**config.mk**
```make
export PLATFORM = ihp-sg13g2
export DESIGN_NAME = rtu_pst_preg_alloc
export DESIGN_NICKNAME = d
export VERILOG_FILES = /design/src/rtl/rtu_pkg.sv /design/src/rtl/rtu_pst_preg_pri_enc.sv /design/src/rtl/rtu_pst_preg_alloc.sv
export SDC_FILE = /design/constraint.sdc
export NUM_CORES = 1
export LEC_CHECK = 0
export BUFFER_PORTS_ARGS = -buffer_cell sg13g2_buf_2
export CORE_MARGIN = 22
export CORE_UTILIZATION = 41
export CTS_CLUSTER_SIZE = 6
export DETAILED_ROUTE_END_ITERATION = 10
export GPL_ROUTABILITY_DRIVEN = 0
export PLACE_DENSITY = 0.84
export SLEW_MARGIN = 20
export SYNTH_ARGS = -nofsm -noshare
export SYNTH_HDL_FRONTEND = slang
export SYNTH_SLANG_ARGS = --single-unit
```
**constraint.sdc**
```tcl
create_clock -name clk -period 1.5 [get_ports clk]
set_clock_uncertainty 0.15 [all_clocks]
set_input_delay 0.075 -clock clk [delete_from_list [all_inputs] [get_ports clk]]
set_output_delay 0.075 -clock clk [all_outputs]
set_load 0.1 [all_outputs]
```
**src/rtl/rtu_pkg.sv**
```systemverilog
// Shared parameters and slot payload for the PST physical-register allocator.
package rtu_pkg;

  localparam int unsigned PREG_NUM   = 64;
  localparam int unsigned PREG_IDX_W = $clog2(PREG_NUM);

  // One pre-allocation slot: a held physical register index.
  typedef struct packed {
    logic                  vld;
    logic [PREG_IDX_W-1:0] idx;
  } preg_slot_t;

endpackage

```
**src/rtl/rtu_pst_preg_pri_enc.sv**
```systemverilog
// Lowest-index-first priority encoder over the per-entry DEALLOC flags.
module rtu_pst_preg_pri_enc
  import rtu_pkg::*;
(
  input  logic [PREG_NUM-1:0]   req,
  output logic                  found,
  output logic [PREG_IDX_W-1:0] idx,
  output logic [PREG_NUM-1:0]   onehot
);

  // Scan from the top down so the lowest set bit wins the index.
  always_comb begin
    found  = |req;
    idx    = '0;
    onehot = req & (~req + PREG_NUM'(1));
    for (int i = PREG_NUM - 1; i >= 0; i--) begin
      if (req[i]) idx = PREG_IDX_W'(i);
    end
  end

endmodule

```
**src/rtl/rtu_pst_preg_alloc.sv**
```systemverilog
// Physical-register allocator: pre-allocates free pregs into a 2-deep
// ready buffer and grants them to IDU one per cycle.
module rtu_pst_preg_alloc
  import rtu_pkg::*;
(
  input  logic                  clk,
  input  logic                  rst_clk,
  input  logic [PREG_NUM-1:0]   x_preg_cur_stats_dealloc,
  input  logic                  rtu_global_flush,
  input  logic                  idu_rtu_pst_alloc_req,
  output logic                  rtu_idu_pst_alloc_gnt,
  output logic [PREG_IDX_W-1:0] rtu_idu_pst_alloc_preg,
  output logic                  rtu_idu_pst_alloc_rdy,
  output logic [PREG_NUM-1:0]   x_pre_alloc_vld,
  output logic [PREG_NUM-1:0]   x_alloc_vld,
  output logic [1:0]            rtu_pst_alloc_slot_cnt
);

  preg_slot_t slot0_q, slot1_q;
  preg_slot_t slot0_d, slot1_d;

  logic                  pick_found;
  logic [PREG_IDX_W-1:0] pick_idx;
  logic [PREG_NUM-1:0]   pick_onehot;
  logic                  gnt;
  logic                  refill;
  logic [1:0]            post_cnt;

  rtu_pst_preg_pri_enc u_pri_enc (
    .req    (x_preg_cur_stats_dealloc),
    .found  (pick_found),
    .idx    (pick_idx),
    .onehot (pick_onehot)
  );

  // Grant and refill decisions; refill looks at the post-dequeue occupancy.
  assign gnt      = idu_rtu_pst_alloc_req & slot0_q.vld & ~rtu_global_flush;
  assign post_cnt = rtu_pst_alloc_slot_cnt - 2'(gnt);
  assign refill   = ~post_cnt[1] & pick_found & ~rtu_global_flush & ~rst_clk;

  assign rtu_pst_alloc_slot_cnt = 2'(slot0_q.vld) + 2'(slot1_q.vld);
  assign rtu_idu_pst_alloc_gnt  = gnt;
  assign rtu_idu_pst_alloc_preg = slot0_q.idx;
  assign rtu_idu_pst_alloc_rdy  = slot0_q.vld;
  assign x_pre_alloc_vld        = pick_onehot & {PREG_NUM{refill}};
  assign x_alloc_vld            = (PREG_NUM'(1) << slot0_q.idx) & {PREG_NUM{gnt}};

  // Dequeue shifts slot1 forward, then the pick fills the first empty slot.
  always_comb begin
    slot0_d = slot0_q;
    slot1_d = slot1_q;
    if (gnt) begin
      slot0_d = slot1_q;
      slot1_d = '0;
    end
    if (refill) begin
      if (!slot0_d.vld) slot0_d = '{vld: 1'b1, idx: pick_idx};
      else              slot1_d = '{vld: 1'b1, idx: pick_idx};
    end
    if (rtu_global_flush) begin
      slot0_d = '0;
      slot1_d = '0;
    end
  end

  // Slot registers.
  always_ff @(posedge clk or posedge rst_clk) begin
    if (rst_clk) begin
      slot0_q <= '0;
      slot1_q <= '0;
    end else begin
      slot0_q <= slot0_d;
      slot1_q <= slot1_d;
    end
  end

endmodule
```
==> run summary, run 1 <==
==========================================================================
Syn nets ....................................................          568
Sequential share of the synthesized area ....................        0.135
Count of different cell masters after synthesis .............           31
Synth Instances .............................................          500
Horizontal extent of the die ................................       156 um
Starting utilization of the core area .......................        0.418
Stage where the flow stopped ................................ detailed placement (3_5_place_dp)
Die Y .......................................................       156 um
Number of top-level pins ....................................          206
Run status .................................................. stopped before the end
Num rows ....................................................           29
Number of warning messages in the yosys log .................            1
Count of buffers from port buffering ........................          205
Mapped Avg Cell Area ........................................     10.2 um2
Stop err .................................................... [ERROR DPL-0038] Utilization greater than 100%, impossible to legalize
Post-synthesis cell area ....................................     5100 um2
Number of flip-flops and latches in the synthesized netlist .           14
==========================================================================
[synthesized netlist by cell type]
master           number  area (um2)
sg13g2_buf_1         25         181
sg13g2_and2_1        17         154
sg13g2_buf_8          1        23.6
sg13g2_o21ai_1       23         209
sg13g2_or2_1         16         145
sg13g2_dfrbpq_1      14         686
sg13g2_nor2_2         1        10.9
sg13g2_nand3b_1       5        63.5
sg13g2_buf_4          1        14.5
sg13g2_or3_1          4        50.8
sg13g2_inv_1         35         191
sg13g2_buf_2          8        72.6
sg13g2_nor2_1       120         871
sg13g2_nand3_1       26         236
sg13g2_nor3_1        28         254
sg13g2_nand2b_1      15         136
sg13g2_a21oi_1       27         245
sg13g2_and4_1         8         116
sg13g2_nor4_1        28         305
sg13g2_nor2b_1        8        72.6
sg13g2_nor4_2         7         152
sg13g2_a21o_1         4        50.8
sg13g2_nor3_2         1        16.3
sg13g2_mux2_1         5        90.7
sg13g2_or4_1          9         131
sg13g2_xor2_1         1        14.5
sg13g2_nand4_1        7        76.2
sg13g2_and3_1        12         152
sg13g2_a221oi_1       7         102
sg13g2_nand2_1       35         254
sg13g2_nand2_2        2        21.8
[per-stage QoR]
step | cells | hold slack [ns]
after floorplan | 500 | 0.0764
after global placement | 820 | 0.135
[kinds of logic after synthesis]
family                 Yosys count  synth area share
XOR/XNOR                         1           0.00285
AND/OR/NAND/NOR                349             0.631
buffers and inverters           70            0.0947
flip-flops                      14             0.135
multiplexers                     5            0.0178
AO/OA/AOI/OAI                   61             0.119
==> run 2, diff against run 1 <==
--- a/config.mk
+++ b/config.mk
@@ -7,11 +7,10 @@
 export LEC_CHECK = 0
 export BUFFER_PORTS_ARGS = -buffer_cell sg13g2_buf_2
 export CORE_MARGIN = 22
-export CORE_UTILIZATION = 41
-export CTS_CLUSTER_SIZE = 6
+export CORE_UTILIZATION = 26
 export DETAILED_ROUTE_END_ITERATION = 10
 export GPL_ROUTABILITY_DRIVEN = 0
-export PLACE_DENSITY = 0.84
+export PLACE_DENSITY_LB_ADDON = 0.15
 export SLEW_MARGIN = 20
 export SYNTH_ARGS = -nofsm -noshare
 export SYNTH_HDL_FRONTEND = slang
==> constraint.sdc (replaced) <==
create_clock -name clk -period 1.95 [get_ports clk]
set_clock_uncertainty 0.15 [all_clocks]
set_input_delay 0.0975 -clock clk [delete_from_list [all_inputs] [get_ports clk]]
set_output_delay 0.0975 -clock clk [all_outputs]
set_load 0.1 [all_outputs]
==> run summary, run 2 <==
==================================================================================================
Run status .......................................................................... finished, final reports clean
Via count of the routed design ......................................................        4,240
Reg2Reg Launch Point ................................................................ slot1_q[6]$_DFF_PP0_
Initial antenna violation count .....................................................            0
Fraction of layout cells with a size suffix above 1 .................................        0.397
Pwr per Cell Area ...................................................................  97.0 nW/um2
Horizontal extent of the die ........................................................       184 um   +18%
H-tree depth reported by CTS ........................................................            1
Number of warning messages in the yosys log .........................................            1   unchanged
Clock Path Buffers ..................................................................            2
Synth Instances .....................................................................          500   unchanged
Setup slack at placement ............................................................    0.0882 ns
Number of fill cells in the layout ..................................................        1,190
Final global-route overflow total ...................................................            0
Highest fanout seen on the critical path ............................................            6
Drt first-iter violations ...........................................................          225
Maximum ir drop on the vdd rail .....................................................      3040 uV
Count of buffers from port buffering ................................................          205   unchanged
Area taken by multi-input logic gates ...............................................     4300 um2
Cell types with the highest counts after synthesis .................................. 120 x sg13g2_nor2_1, 35 x sg13g2_inv_1, 35 x sg13g2_nand2_1, 28 x sg13g2_nor3_1, 28 x sg13g2_nor4_1
Crit share post-route ...............................................................        0.936
Hold Path End ....................................................................... slot1_q[6]$_DFF_PP0_
Critical setup path kind ............................................................ input pin to primary output
Fin nets ............................................................................          797
Number of flip-flops and latches in the synthesized netlist .........................           14   unchanged
Clock period minus worst slack ......................................................      1.83 ns
Syn nets ............................................................................          568   unchanged
Sum of Metal3 wire segment lengths after detailed routing ...........................      9550 um
First-pass GRT wire length ..........................................................    31,400 um
Aggregate routed wire length ........................................................    21,300 um
Hold slack final ....................................................................    0.0572 ns
Commonest cells after routing, fill and taps aside .................................. 165 x sg13g2_buf_2, 84 x sg13g2_nor2_1, 48 x sg13g2_buf_1
Metal4 routed WL ....................................................................       306 um
Reg power frac ......................................................................        0.456
Critical path data arrival time .....................................................      1.58 ns
Later-pin clock latency in the skew report ..........................................      0.13 ns
Switching pwr .......................................................................       275 uW
Post-synthesis cell area ............................................................     5100 um2   unchanged
Well Taps ...........................................................................            0
Critical path required time .........................................................      1.70 ns
Worst hold path cell count ..........................................................            3
Combinational group share of total power ............................................        0.333
Count of endpoints failing hold in the final timing report ..........................            0
Library cell occupying the most area in the post-synthesis netlist .................. sg13g2_nor2_1
TritonCTS sink count ................................................................           14
Number of buffers inserted during clock tree synthesis ..............................            3
Peak clock frequency supported by timing ............................................      548 MHz
Leading cell type in the layout, fill and taps excluded ............................. sg13g2_buf_2
Uppermost routed layer ..............................................................       Metal4
CP Launch Type ......................................................................    input pin
Family with the most delay on the worst path ........................................ simple AND/OR/NAND/NOR gates
Reg-to-reg endpoint ................................................................. slot1_q[6]$_DFF_PP0_
Final standard cell utilization of the core .........................................        0.484
Number of top-level pins ............................................................          206   unchanged
Pin count of the biggest net entering global routing ................................            9
Die ar. .............................................................................   33,900 um2
Max Cap Viol ........................................................................            0
Number of diodes ....................................................................            0
Flip-flop count of the largest register after layout ................................            7
Crit. End Element ................................................................... primary output
Total DRC errors in the routed layout ...............................................            0
Number of buffers inserted by hold repair at cts ....................................            0
Slowest library cell on the worst path .............................................. sg13g2_and3_1
Fraction of synthesized cell area taken by the top area cell type ...................        0.171   unchanged
Antenna violation net count after detailed routing ..................................            0
Core ar. ............................................................................   19,000 um2
First drt pass iteration count ......................................................            4
Dominant cell by count in the synthesized netlist ................................... sg13g2_nor2_1
Worst-Margin Slew ...................................................................     0.290 ns
Pins over their slew limit ..........................................................            0
Detailed-route wire length per cell .................................................      29.3 um
Most used flip-flop cell after synthesis ............................................ sg13g2_dfrbpq_1
CP Cell Sequence .................................................................... buf_2, nor4_2, nand4_1, buf_2, buf_1, or2_1, or2_1, nor3_1, and3_1, buf_16
Count of endpoints failing setup in the final report ................................            0
Depth of the critical timing path with buffers and inverters included ...............           10
Slack of the worst reg-to-reg path ..................................................      0.47 ns
Starting utilization of the core area ...............................................        0.268   -0.149
Min setup slack post-route ..........................................................     0.125 ns
Net Sw Frac .........................................................................        0.308
Count of different cell masters after synthesis .....................................           31   unchanged
Cell leakage power ..................................................................     0.697 uW
Startpoint of the tightest hold check path .......................................... idu_rtu_pst_alloc_req
Root cell of the clock tree ......................................................... sg13g2_buf_8
Wire length the detailed router placed on Metal2 ....................................    11,500 um
Number of global-route vias before repair ...........................................        4,420
Share of power burned in the clock network ..........................................        0.210
Via density .........................................................................         5.82
Num rows ............................................................................           36   +24%
Pins over their fanout limit ........................................................            0
Cells on worst reg2reg path .........................................................            9
Synth area leaders .................................................................. sg13g2_nor2_1 17%, sg13g2_dfrbpq_1 13%, sg13g2_nor4_1 6.0%
Die Y ...............................................................................       184 um   +18%
Sequential standard cell area .......................................................      688 um2
Final HPWL DP .......................................................................    18,900 um
CTS tree ............................................................................        built
Internal power contribution .........................................................       616 uW
Mapped Avg Cell Area ................................................................     10.2 um2   unchanged
Register bank with the most flops ...................................................      slot1_q
Area Overhead vs Synth ..............................................................        80.3%
Worst min-delay path category ....................................................... input pin to flop
Delay of the slowest cell on the worst path .........................................      0.23 ns
Worst slew margin relative to its limit .............................................        0.885
Sequential share of the synthesized area ............................................        0.135   unchanged
Clock transition time at the flip-flop clock pins of the worst setup and hold paths .      0.03 ns
Total track usage ...................................................................       0.0808
Crit path buffers/inverters .........................................................            4
==================================================================================================
==> run 2: cell counts after synthesis <==
Identical to the previous run, type by type.
==> run 2: worst max path at each step <==
stage,from,to,slack [ns]
2_1_floorplan,rtu_idu_pst_alloc_rdy$_DFF_PP0_,x_pre_alloc_vld[59],-0.25
3_3_place_gp,x_preg_cur_stats_dealloc[0],x_pre_alloc_vld[52],0.09
3_5_place_dp,x_preg_cur_stats_dealloc[0],x_pre_alloc_vld[59],0.09
4_1_cts,rtu_idu_pst_alloc_rdy$_DFF_PP0_,x_alloc_vld[22],0.03
5_1_grt,rtu_idu_pst_alloc_rdy$_DFF_PP0_,x_alloc_vld[11],-0.003
6_report,x_preg_cur_stats_dealloc[10],x_pre_alloc_vld[44],0.12
==> run 2: cell families (layout without fill, tap and decap cells) <==
group | count (synthesis) | in the layout | synth area share
muxes | 5 | 5 | 0.0178
DFF | 14 | 14 | 0.135
AOI/OAI and AO/OA | 61 | 61 | 0.119
xor gates and xnor gates | 1 | 1 | 0.00285
buffers and inverters | 70 | 298 | 0.0947
and+or+nand+nor | 349 | 349 | 0.631
==> run 2: final cells by class <==
type,instances,area share
inverters,35,0.0207
flip-flops and latches,14,0.0748
multi-input cells,416,0.468
clock buffers,4,0.00849
repair buffers,259,0.428
==> run 2: layer usage <==
layer	global-route usage	vias up
Metal4	0	0
Metal2	0.201	1974
Metal3	0.130	73
Metal1	-	2193
Metal5	0	-
==> run 2: power groups by stage <==
stage | logic (uW) | clock network (uW) | registers, uW
after floorplan | 151 | 0 | 436
after global placement | 290 | 0 | 410
after detailed placement | 296 | 0 | 411
after CTS | 297 | 191 | 407
after global routing | 325 | 196 | 408
final | 297 | 187 | 407
==> run 2: through the flow <==
step | instances | TNS, ns | power, uW | instance area (um2)
2_1_floorplan | 500 | -3.33 | 587 | 5510
6_report | 728 | 0 | 892 | 9190
4_1_cts | 720 | 0 | 895 | 9120
5_1_grt | 728 | -0.00345 | 929 | 9190
3_5_place_dp | 716 | 0 | 706 | 9040
3_3_place_gp | 716 | 0 | 700 | 9040
==> run 2: timing repair <==
action,4_1_cts,5_1_grt
gates resized for setup,0,2
setup buffers,0,8
endpoints found under the setup margin,0,39
==> run 2: worst min-delay path, cell delays in order <==
cell,delay (ns)
sg13g2_buf_2,0.07
sg13g2_o21ai_1,0.06
sg13g2_and2_1,0.07
No activity file was read; power rests on OpenSTA's default activity.
==> run 3, diff against run 2 <==
--- a/config.mk
+++ b/config.mk
@@ -5,6 +5,7 @@
 export SDC_FILE = /design/constraint.sdc
 export NUM_CORES = 1
 export LEC_CHECK = 0
+export ABC_AREA = 1
 export BUFFER_PORTS_ARGS = -buffer_cell sg13g2_buf_2
 export CORE_MARGIN = 22
 export CORE_UTILIZATION = 26
==> run summary, run 3 <==
==================================================================================================
Leading cell type in the layout, fill and taps excluded ............................. sg13g2_buf_1
Clock Path Buffers ..................................................................            2   unchanged
Min setup slack post-route ..........................................................    -0.909 ns   -1.03 ns
Via count of the routed design ......................................................        5,385   +27%
Number of global-route vias before repair ...........................................        5,496   +24%
Startpoint of the tightest hold check path .......................................... rtu_global_flush
Synth Instances .....................................................................          573   +15%
Pwr per Cell Area ...................................................................  81.8 nW/um2   -16%
Sequential share of the synthesized area ............................................        0.127   -0.00759
Fraction of layout cells with a size suffix above 1 .................................        0.416   +0.0189
Critical setup path kind ............................................................ input pin to flop
Family with the most delay on the worst path ........................................ simple AND/OR/NAND/NOR gates
Synth area leaders .................................................................. sg13g2_nor2_1 17%, sg13g2_dfrbpq_1 13%, sg13g2_nand2_2 11%
Crit path buffers/inverters .........................................................            2   -2
Starting utilization of the core area ...............................................        0.268   about the same
Run status .......................................................................... finished, violations left
Area Overhead vs Synth ..............................................................         145%
Hold Path End ....................................................................... slot1_q[6]$_DFF_PP0_
Metal4 routed WL ....................................................................      1600 um   +420%
Die ar. .............................................................................   35,400 um2   +4.5%
Number of diodes ....................................................................            0   unchanged
Worst-Margin Slew ...................................................................     0.378 ns   +0.0885 ns
First drt pass iteration count ......................................................            4   unchanged
Mapped Avg Cell Area ................................................................     9.43 um2   -7.5%
Post-synthesis cell area ............................................................     5400 um2   +6.0%
Number of top-level pins ............................................................          206   unchanged
Drt first-iter violations ...........................................................          284   +26%
Sum of Metal3 wire segment lengths after detailed routing ...........................    11,800 um   +24%
First-pass GRT wire length ..........................................................    39,100 um   +24%
Cell with the most instances on the worst path ...................................... sg13g2_nand2_2
Setup slack at placement ............................................................    -0.858 ns   -0.946 ns
CP Launch Type ......................................................................    input pin
Crit. End Element ...................................................................         flop
Well Taps ...........................................................................            0   unchanged
Commonest cells after routing, fill and taps aside .................................. 194 x sg13g2_buf_1, 129 x sg13g2_buf_2, 106 x sg13g2_nor2_1
Detailed-route wire length per cell .................................................      26.3 um   -10%
Cell types with the highest counts after synthesis .................................. 125 x sg13g2_nor2_1, 82 x sg13g2_inv_1, 53 x sg13g2_nand2_2, 44 x sg13g2_nand2_1, 43 x sg13g2_nor3_1
Dominant cell by count in the synthesized netlist ................................... sg13g2_nor2_1
Initial antenna violation count .....................................................            0   unchanged
Flip-flop count of the largest register after layout ................................            7   unchanged
Wire length the detailed router placed on Metal2 ....................................    12,700 um   +11%
Peak clock frequency supported by timing ............................................      350 MHz   -36%
Failing checks ...................................................................... hold timing, setup timing
Pin count of the biggest net entering global routing ................................            9   unchanged
Reg-to-reg endpoint ................................................................. slot1_q[0]$_DFF_PP0_
H-tree depth reported by CTS ........................................................            1   unchanged
Later-pin clock latency in the skew report ..........................................      0.13 ns   about the same
Count of buffers from port buffering ................................................          205   unchanged
Total DRC errors in the routed layout ...............................................            0   unchanged
Critical path required time .........................................................      1.81 ns   +0.11 ns
Hold slack final ....................................................................  -0.00177 ns   -0.0589 ns
Library cell occupying the most area in the post-synthesis netlist .................. sg13g2_nor2_1
Final global-route overflow total ...................................................            0   unchanged
CTS tree ............................................................................        built
Register bank with the most flops ...................................................      slot1_q
Antenna violation net count after detailed routing ..................................            0   unchanged
Via density .........................................................................         5.42   -6.9%
Total track usage ...................................................................       0.0962   +0.0154
Core ar. ............................................................................   20,100 um2   +6.0%
TritonCTS sink count ................................................................           14   unchanged
Worst slew margin relative to its limit .............................................        0.849   -0.0353
Fin nets ............................................................................        1,062   +33%
Delay of the slowest cell on the worst path .........................................      0.13 ns   -0.10 ns
Highest fanout seen on the critical path ............................................            2   -4
Number of flip-flops and latches in the synthesized netlist .........................           14   unchanged
Slack of the worst reg-to-reg path ..................................................      0.23 ns   -0.24 ns
Count of endpoints failing setup in the final report ................................           21   +21
Horizontal extent of the die ........................................................       188 um   +2.2%
Clock transition time at the flip-flop clock pins of the worst setup and hold paths .      0.03 ns   about the same
Total Neg Setup Slack ...............................................................     -7.88 ns   -7.88 ns
Slowest library cell on the worst path .............................................. sg13g2_nand3_1
Die Y ...............................................................................       188 um   +2.2%
Count of endpoints failing hold in the final timing report ..........................            1   +1
Reg2Reg Launch Point ................................................................ slot1_q[6]$_DFF_PP0_
Root cell of the clock tree ......................................................... sg13g2_buf_8
Fraction of synthesized cell area taken by the top area cell type ...................        0.168   -0.00292
Number of fill cells in the layout ..................................................        1,044   -12%
Max Cap Viol ........................................................................            0   unchanged
Count of different cell masters after synthesis .....................................           28   -9.7%
Most used flip-flop cell after synthesis ............................................ sg13g2_dfrbpq_1
Critical path data arrival time .....................................................      2.72 ns   +1.14 ns
Cells on worst reg2reg path .........................................................           12   +3
Num rows ............................................................................           37   +2.8%
Maximum ir drop on the vdd rail .....................................................      5220 uV   +72%
Crit share post-route ...............................................................         1.47   +0.530
Pins over their slew limit ..........................................................            0   unchanged
Aggregate routed wire length ........................................................    26,100 um   +23%
Pins over their fanout limit ........................................................            0   unchanged
Syn nets ............................................................................          641   +13%
Clock period minus worst slack ......................................................      2.86 ns   +1.03 ns
Unrepaired setup endpoints after global routing .....................................         true
Number of warning messages in the yosys log .........................................            1   unchanged
Number of buffers inserted during clock tree synthesis ..............................            3   unchanged
Cell leakage power ..................................................................     0.609 uW   -13%
Worst hold path cell count ..........................................................            2   -1
Worst min-delay path category ....................................................... input pin to flop
Final HPWL DP .......................................................................    21,700 um   +15%
==================================================================================================
run 3: layout make-up:
type,count,area (um2),share of cell area
timing repair buffer,436,7330,0.553
multi-input combinational,435,4460,0.337
sequential,14,688,0.0519
inverter,104,684,0.0517
clock buffer,4,78.0,0.00589
run 3: metal layers:
| metal | up-vias | GRT usage | part of all wire |
|---|---|---|---|
| Metal5 | - | 0 | 0.00011 |
| Metal4 | 6 | 0.0157 | 0.061 |
| Metal3 | 190 | 0.152 | 0.45 |
| Metal2 | 2469 | 0.228 | 0.49 |
| Metal1 | 2720 | - | - |
run 3: cells by family after synthesis:
kind of cell	Yosys count	synth area share
xor gates and xnor gates	1	0.00269
DFF	14	0.127
and+or+nand+nor	378	0.622
buffers and inverters	124	0.151
AOI/OAI and AO/OA	56	0.0970
run 3: worst max-delay path by stage:
stage / start / to / cells after the start
detailed placement: x_preg_cur_stats_dealloc[59] / rtu_idu_pst_alloc_preg[0]$_DFF_PP0_ / 58
global placement: x_preg_cur_stats_dealloc[59] / slot1_q[0]$_DFF_PP0_ / 58
floorplan: x_preg_cur_stats_dealloc[0] / x_pre_alloc_vld[57] / 16
finish: x_preg_cur_stats_dealloc[60] / rtu_idu_pst_alloc_preg[0]$_DFF_PP0_ / 59
CTS: x_preg_cur_stats_dealloc[60] / rtu_idu_pst_alloc_preg[0]$_DFF_PP0_ / 58
global route: x_preg_cur_stats_dealloc[60] / rtu_idu_pst_alloc_preg[0]$_DFF_PP0_ / 59
run 3: report_power, final:
| group | switching (uW) | internal [uW] | total (uW) |
|---|---|---|---|
| clock network | 68.2 | 119 | 188 |
| logic | 297 | 184 | 481 |
| registers | 8.47 | 406 | 414 |
run 3: worst register-to-register path: stages, from the launching register on:
cell             delay [ns]
sg13g2_dfrbpq_1        0.21
sg13g2_nand2_1         0.07
sg13g2_nor2_1          0.04
sg13g2_nor3_1          0.08
sg13g2_inv_1           0.13
sg13g2_a21oi_2         0.11
sg13g2_buf_8           0.10
sg13g2_inv_8           0.02
sg13g2_buf_4           0.09
sg13g2_nor2_1          0.27
sg13g2_inv_2           0.11
sg13g2_a21oi_1         0.10
sg13g2_nor2b_2         0.12
run 3: what timing repair did:
| action | in CTS | in global routing |
|---|---|---|
| gates resized for setup | 6 | 50 |
| pin swaps | 8 | 5 |
| endpoints found under the setup margin | 36 | 76 |
| hold buffers | 1 | 0 |
| setup buffers | 72 | 11 |
| hold endpoints to repair | 1 | 0 |
run 3: through the flow:
stage	util	hold slack [ns]	total power [uW]	std cells	area, um2
6_report	0.657	-0.00177	1080	993	13200
5_1_grt	0.657	0.0174	1140	993	13200
4_1_cts	0.644	0.00738	1060	990	13000
3_5_place_dp	0.616	0.125	850	927	12400
3_3_place_gp	0.616	0.121	837	927	12400
2_1_floorplan	-	0.0984	653	573	5880
==> run 4, diff against run 3 <==
--- a/config.mk
+++ b/config.mk
@@ -12,6 +12,7 @@
 export DETAILED_ROUTE_END_ITERATION = 10
 export GPL_ROUTABILITY_DRIVEN = 0
 export PLACE_DENSITY_LB_ADDON = 0.15
+export RECOVER_POWER = 25
 export SLEW_MARGIN = 20
 export SYNTH_ARGS = -nofsm -noshare
 export SYNTH_HDL_FRONTEND = slang
==> constraint.sdc (replaced) <==
create_clock -name clk -period 3.08 [get_ports clk]
set_clock_uncertainty 0.15 [all_clocks]
set_input_delay 0.154 -clock clk [delete_from_list [all_inputs] [get_ports clk]]
set_output_delay 0.154 -clock clk [all_outputs]
set_load 0.1 [all_outputs]
==> run summary, run 4 (synthesized netlist as in run 3, its figures left out) <==
==================================================================================================
Run status .......................................................................... finished, final reports clean
Total DRC errors in the routed layout ...............................................            0   unchanged
Leading cell type in the layout, fill and taps excluded ............................. sg13g2_buf_2
Reg-to-reg endpoint ................................................................. rtu_idu_pst_alloc_preg[2]$_DFF_PP0_
Number of buffers inserted by hold repair at cts ....................................            0   -1
Number of diodes ....................................................................            0   unchanged
Via count of the routed design ......................................................        4,373   -19%
Count of buffers from port buffering ................................................          205   unchanged
Count of endpoints failing setup in the final report ................................            0   -100%
Worst min-delay path category ....................................................... input pin to flop
Drt first-iter violations ...........................................................          177   -38%
Cell leakage power ..................................................................     0.809 uW   +33%
Worst slew margin relative to its limit .............................................        0.815   -0.0345
Die Y ...............................................................................       188 um   unchanged
Slack of the worst reg-to-reg path ..................................................      1.32 ns   +1.09 ns
Critical setup path kind ............................................................ input pin to primary output
Fin nets ............................................................................          864   -19%
Aggregate routed wire length ........................................................    20,000 um   -23%
Critical path required time .........................................................      2.78 ns   +0.97 ns
Final Total Pwr .....................................................................       602 uW   -44%
Number of post-CTS setup repair buffers .............................................            0   -100%
Unrepaired setup endpoints after global routing .....................................        false
Clock transition time at the flip-flop clock pins of the worst setup and hold paths .      0.03 ns   about the same
Setup slack at placement ............................................................     0.216 ns   +1.07 ns
Max Cap Viol ........................................................................            0   unchanged
Hold slack final ....................................................................    0.0424 ns   +0.0442 ns
Via density .........................................................................         5.51   +1.6%
Later-pin clock latency in the skew report ..........................................      0.13 ns   about the same
Peak clock frequency supported by timing ............................................      363 MHz
Pins over their slew limit ..........................................................            0   unchanged
Core ar. ............................................................................   20,100 um2   unchanged
Worst hold path cell count ..........................................................            2   unchanged
Final global-route overflow total ...................................................            0   unchanged
Metal4 routed WL ....................................................................       190 um   -88%
First-pass GRT wire length ..........................................................    29,800 um   -24%
Crit share post-route ...............................................................        0.895
Antenna violation net count after detailed routing ..................................            0   unchanged
Wire length the detailed router placed on Metal2 ....................................      9500 um   -25%
Register bank with the most flops ...................................................      slot1_q
Critical path data arrival time .....................................................      2.45 ns   -0.27 ns
Horizontal extent of the die ........................................................       188 um   unchanged
Highest fanout seen on the critical path ............................................            5   +3
Startpoint of the tightest hold check path .......................................... rtu_global_flush
Detailed-route wire length per cell .................................................      25.2 um   -4.3%
Pwr per Cell Area ...................................................................  81.3 nW/um2   -0.62%
Number of buffers inserted during clock tree synthesis ..............................            3   unchanged
Well Taps ...........................................................................            0   unchanged
Count of endpoints failing hold in the final timing report ..........................            0   -1
Worst-Margin Slew ...................................................................     0.465 ns   +0.0866 ns
Resized cells post-CTS ..............................................................            0   -6
Total Neg Setup Slack ...............................................................         0 ns   +7.88 ns
Flip-flop count of the largest register after layout ................................            7   unchanged
Starting utilization of the core area ...............................................        0.268   unchanged
TritonCTS sink count ................................................................           14   unchanged
Hold Path End ....................................................................... rtu_idu_pst_alloc_rdy$_DFF_PP0_
Final HPWL DP .......................................................................    18,100 um   -16%
Number of top-level pins ............................................................          206   unchanged
Pin count of the biggest net entering global routing ................................            9   unchanged
Clock Path Buffers ..................................................................            2   unchanged
Sum of Metal3 wire segment lengths after detailed routing ...........................    10,300 um   -13%
Cells on worst reg2reg path .........................................................           11   -1
Reg2Reg Launch Point ................................................................ rtu_idu_pst_alloc_rdy$_DFF_PP0_
Num rows ............................................................................           37   unchanged
CP Launch Type ......................................................................    input pin
Pins over their fanout limit ........................................................            0   unchanged
Root cell of the clock tree ......................................................... sg13g2_buf_8
Fraction of layout cells with a size suffix above 1 .................................        0.332   -0.0834
H-tree depth reported by CTS ........................................................            1   unchanged
First drt pass iteration count ......................................................            4   unchanged
Final standard cell utilization of the core .........................................        0.368   -0.290
Min setup slack post-route ..........................................................     0.323 ns   +1.23 ns
Number of global-route vias before repair ...........................................        4,605   -16%
Area Overhead vs Synth ..............................................................        37.0%
Maximum ir drop on the vdd rail .....................................................      2930 uV   -44%
CTS tree ............................................................................        built
Clock period minus worst slack ......................................................      2.76 ns
Initial antenna violation count .....................................................            0   unchanged
Crit. End Element ................................................................... primary output
Commonest cells after routing, fill and taps aside .................................. 176 x sg13g2_buf_2, 125 x sg13g2_nor2_1, 82 x sg13g2_inv_1
Total track usage ...................................................................       0.0717   -0.0245
Die ar. .............................................................................   35,400 um2   unchanged
==================================================================================================
-- run 4: where the power goes --
group          internal (uW)  total [uW]  switching, uW
sequential               257         263           5.83
combinational           67.9         224            156
clock                   71.9         116           42.9
-- run 4: how the worst max path moves through the flow --
stage	cells past startpoint	slack, ns	end	startpoint
floorplan	16	-0.16	x_pre_alloc_vld[57]	x_preg_cur_stats_dealloc[0]
global placement	58	0.24	rtu_idu_pst_alloc_preg[0]$_DFF_PP0_	x_preg_cur_stats_dealloc[59]
detailed placement	58	0.22	slot1_q[0]$_DFF_PP0_	x_preg_cur_stats_dealloc[59]
CTS	18	0.27	x_pre_alloc_vld[57]	x_preg_cur_stats_dealloc[0]
global route	16	0.02	x_pre_alloc_vld[61]	x_preg_cur_stats_dealloc[8]
finish	18	0.32	x_pre_alloc_vld[61]	x_preg_cur_stats_dealloc[0]
-- run 4: layout make-up --
cell class	instances	area, um2
Fill cell	1448	12700
Timing Repair Buffer	238	2050
Multi-Input combinational cell	435	3920
Inverter	104	671
Sequential cell	14	686
Clock buffer	3	70.8
-- run 4: worst max-delay path, cell delays in order --
cell            delay [ns]
sg13g2_buf_2          0.06
sg13g2_nor2_1         0.11
sg13g2_inv_1          0.05
sg13g2_nor2_1         0.12
sg13g2_inv_2          0.05
sg13g2_nor2_1         0.09
sg13g2_inv_1          0.10
sg13g2_nor2_2         0.08
sg13g2_nand2_2        0.05
sg13g2_inv_1          0.06
sg13g2_nand4_1        0.14
sg13g2_nor4_1         0.25
sg13g2_nand4_1        0.22
sg13g2_or4_1          0.22
sg13g2_nor2_1         0.08
sg13g2_nand3_1        0.20
sg13g2_nor4_1         0.17
sg13g2_buf_2          0.26
-- run 4: per-stage QoR --
step / instances / cell area (um2)
floorplan: 573 / 5430
global placement: 791 / 7380
detailed placement: 791 / 7380
CTS: 794 / 7450
global route: 794 / 7400
finish: 794 / 7400
-- run 4: routing by layer --
| metal | up-vias | GRT usage | share of wire |
|---|---|---|---|
| Metal2 | 2006 | 0.159 | 0.47 |
| Metal4 | 2 | 0 | 0.0095 |
| Metal1 | 2318 | - | - |
| Metal3 | 47 | 0.131 | 0.51 |
| Metal5 | - | 0 | 0.00085 |
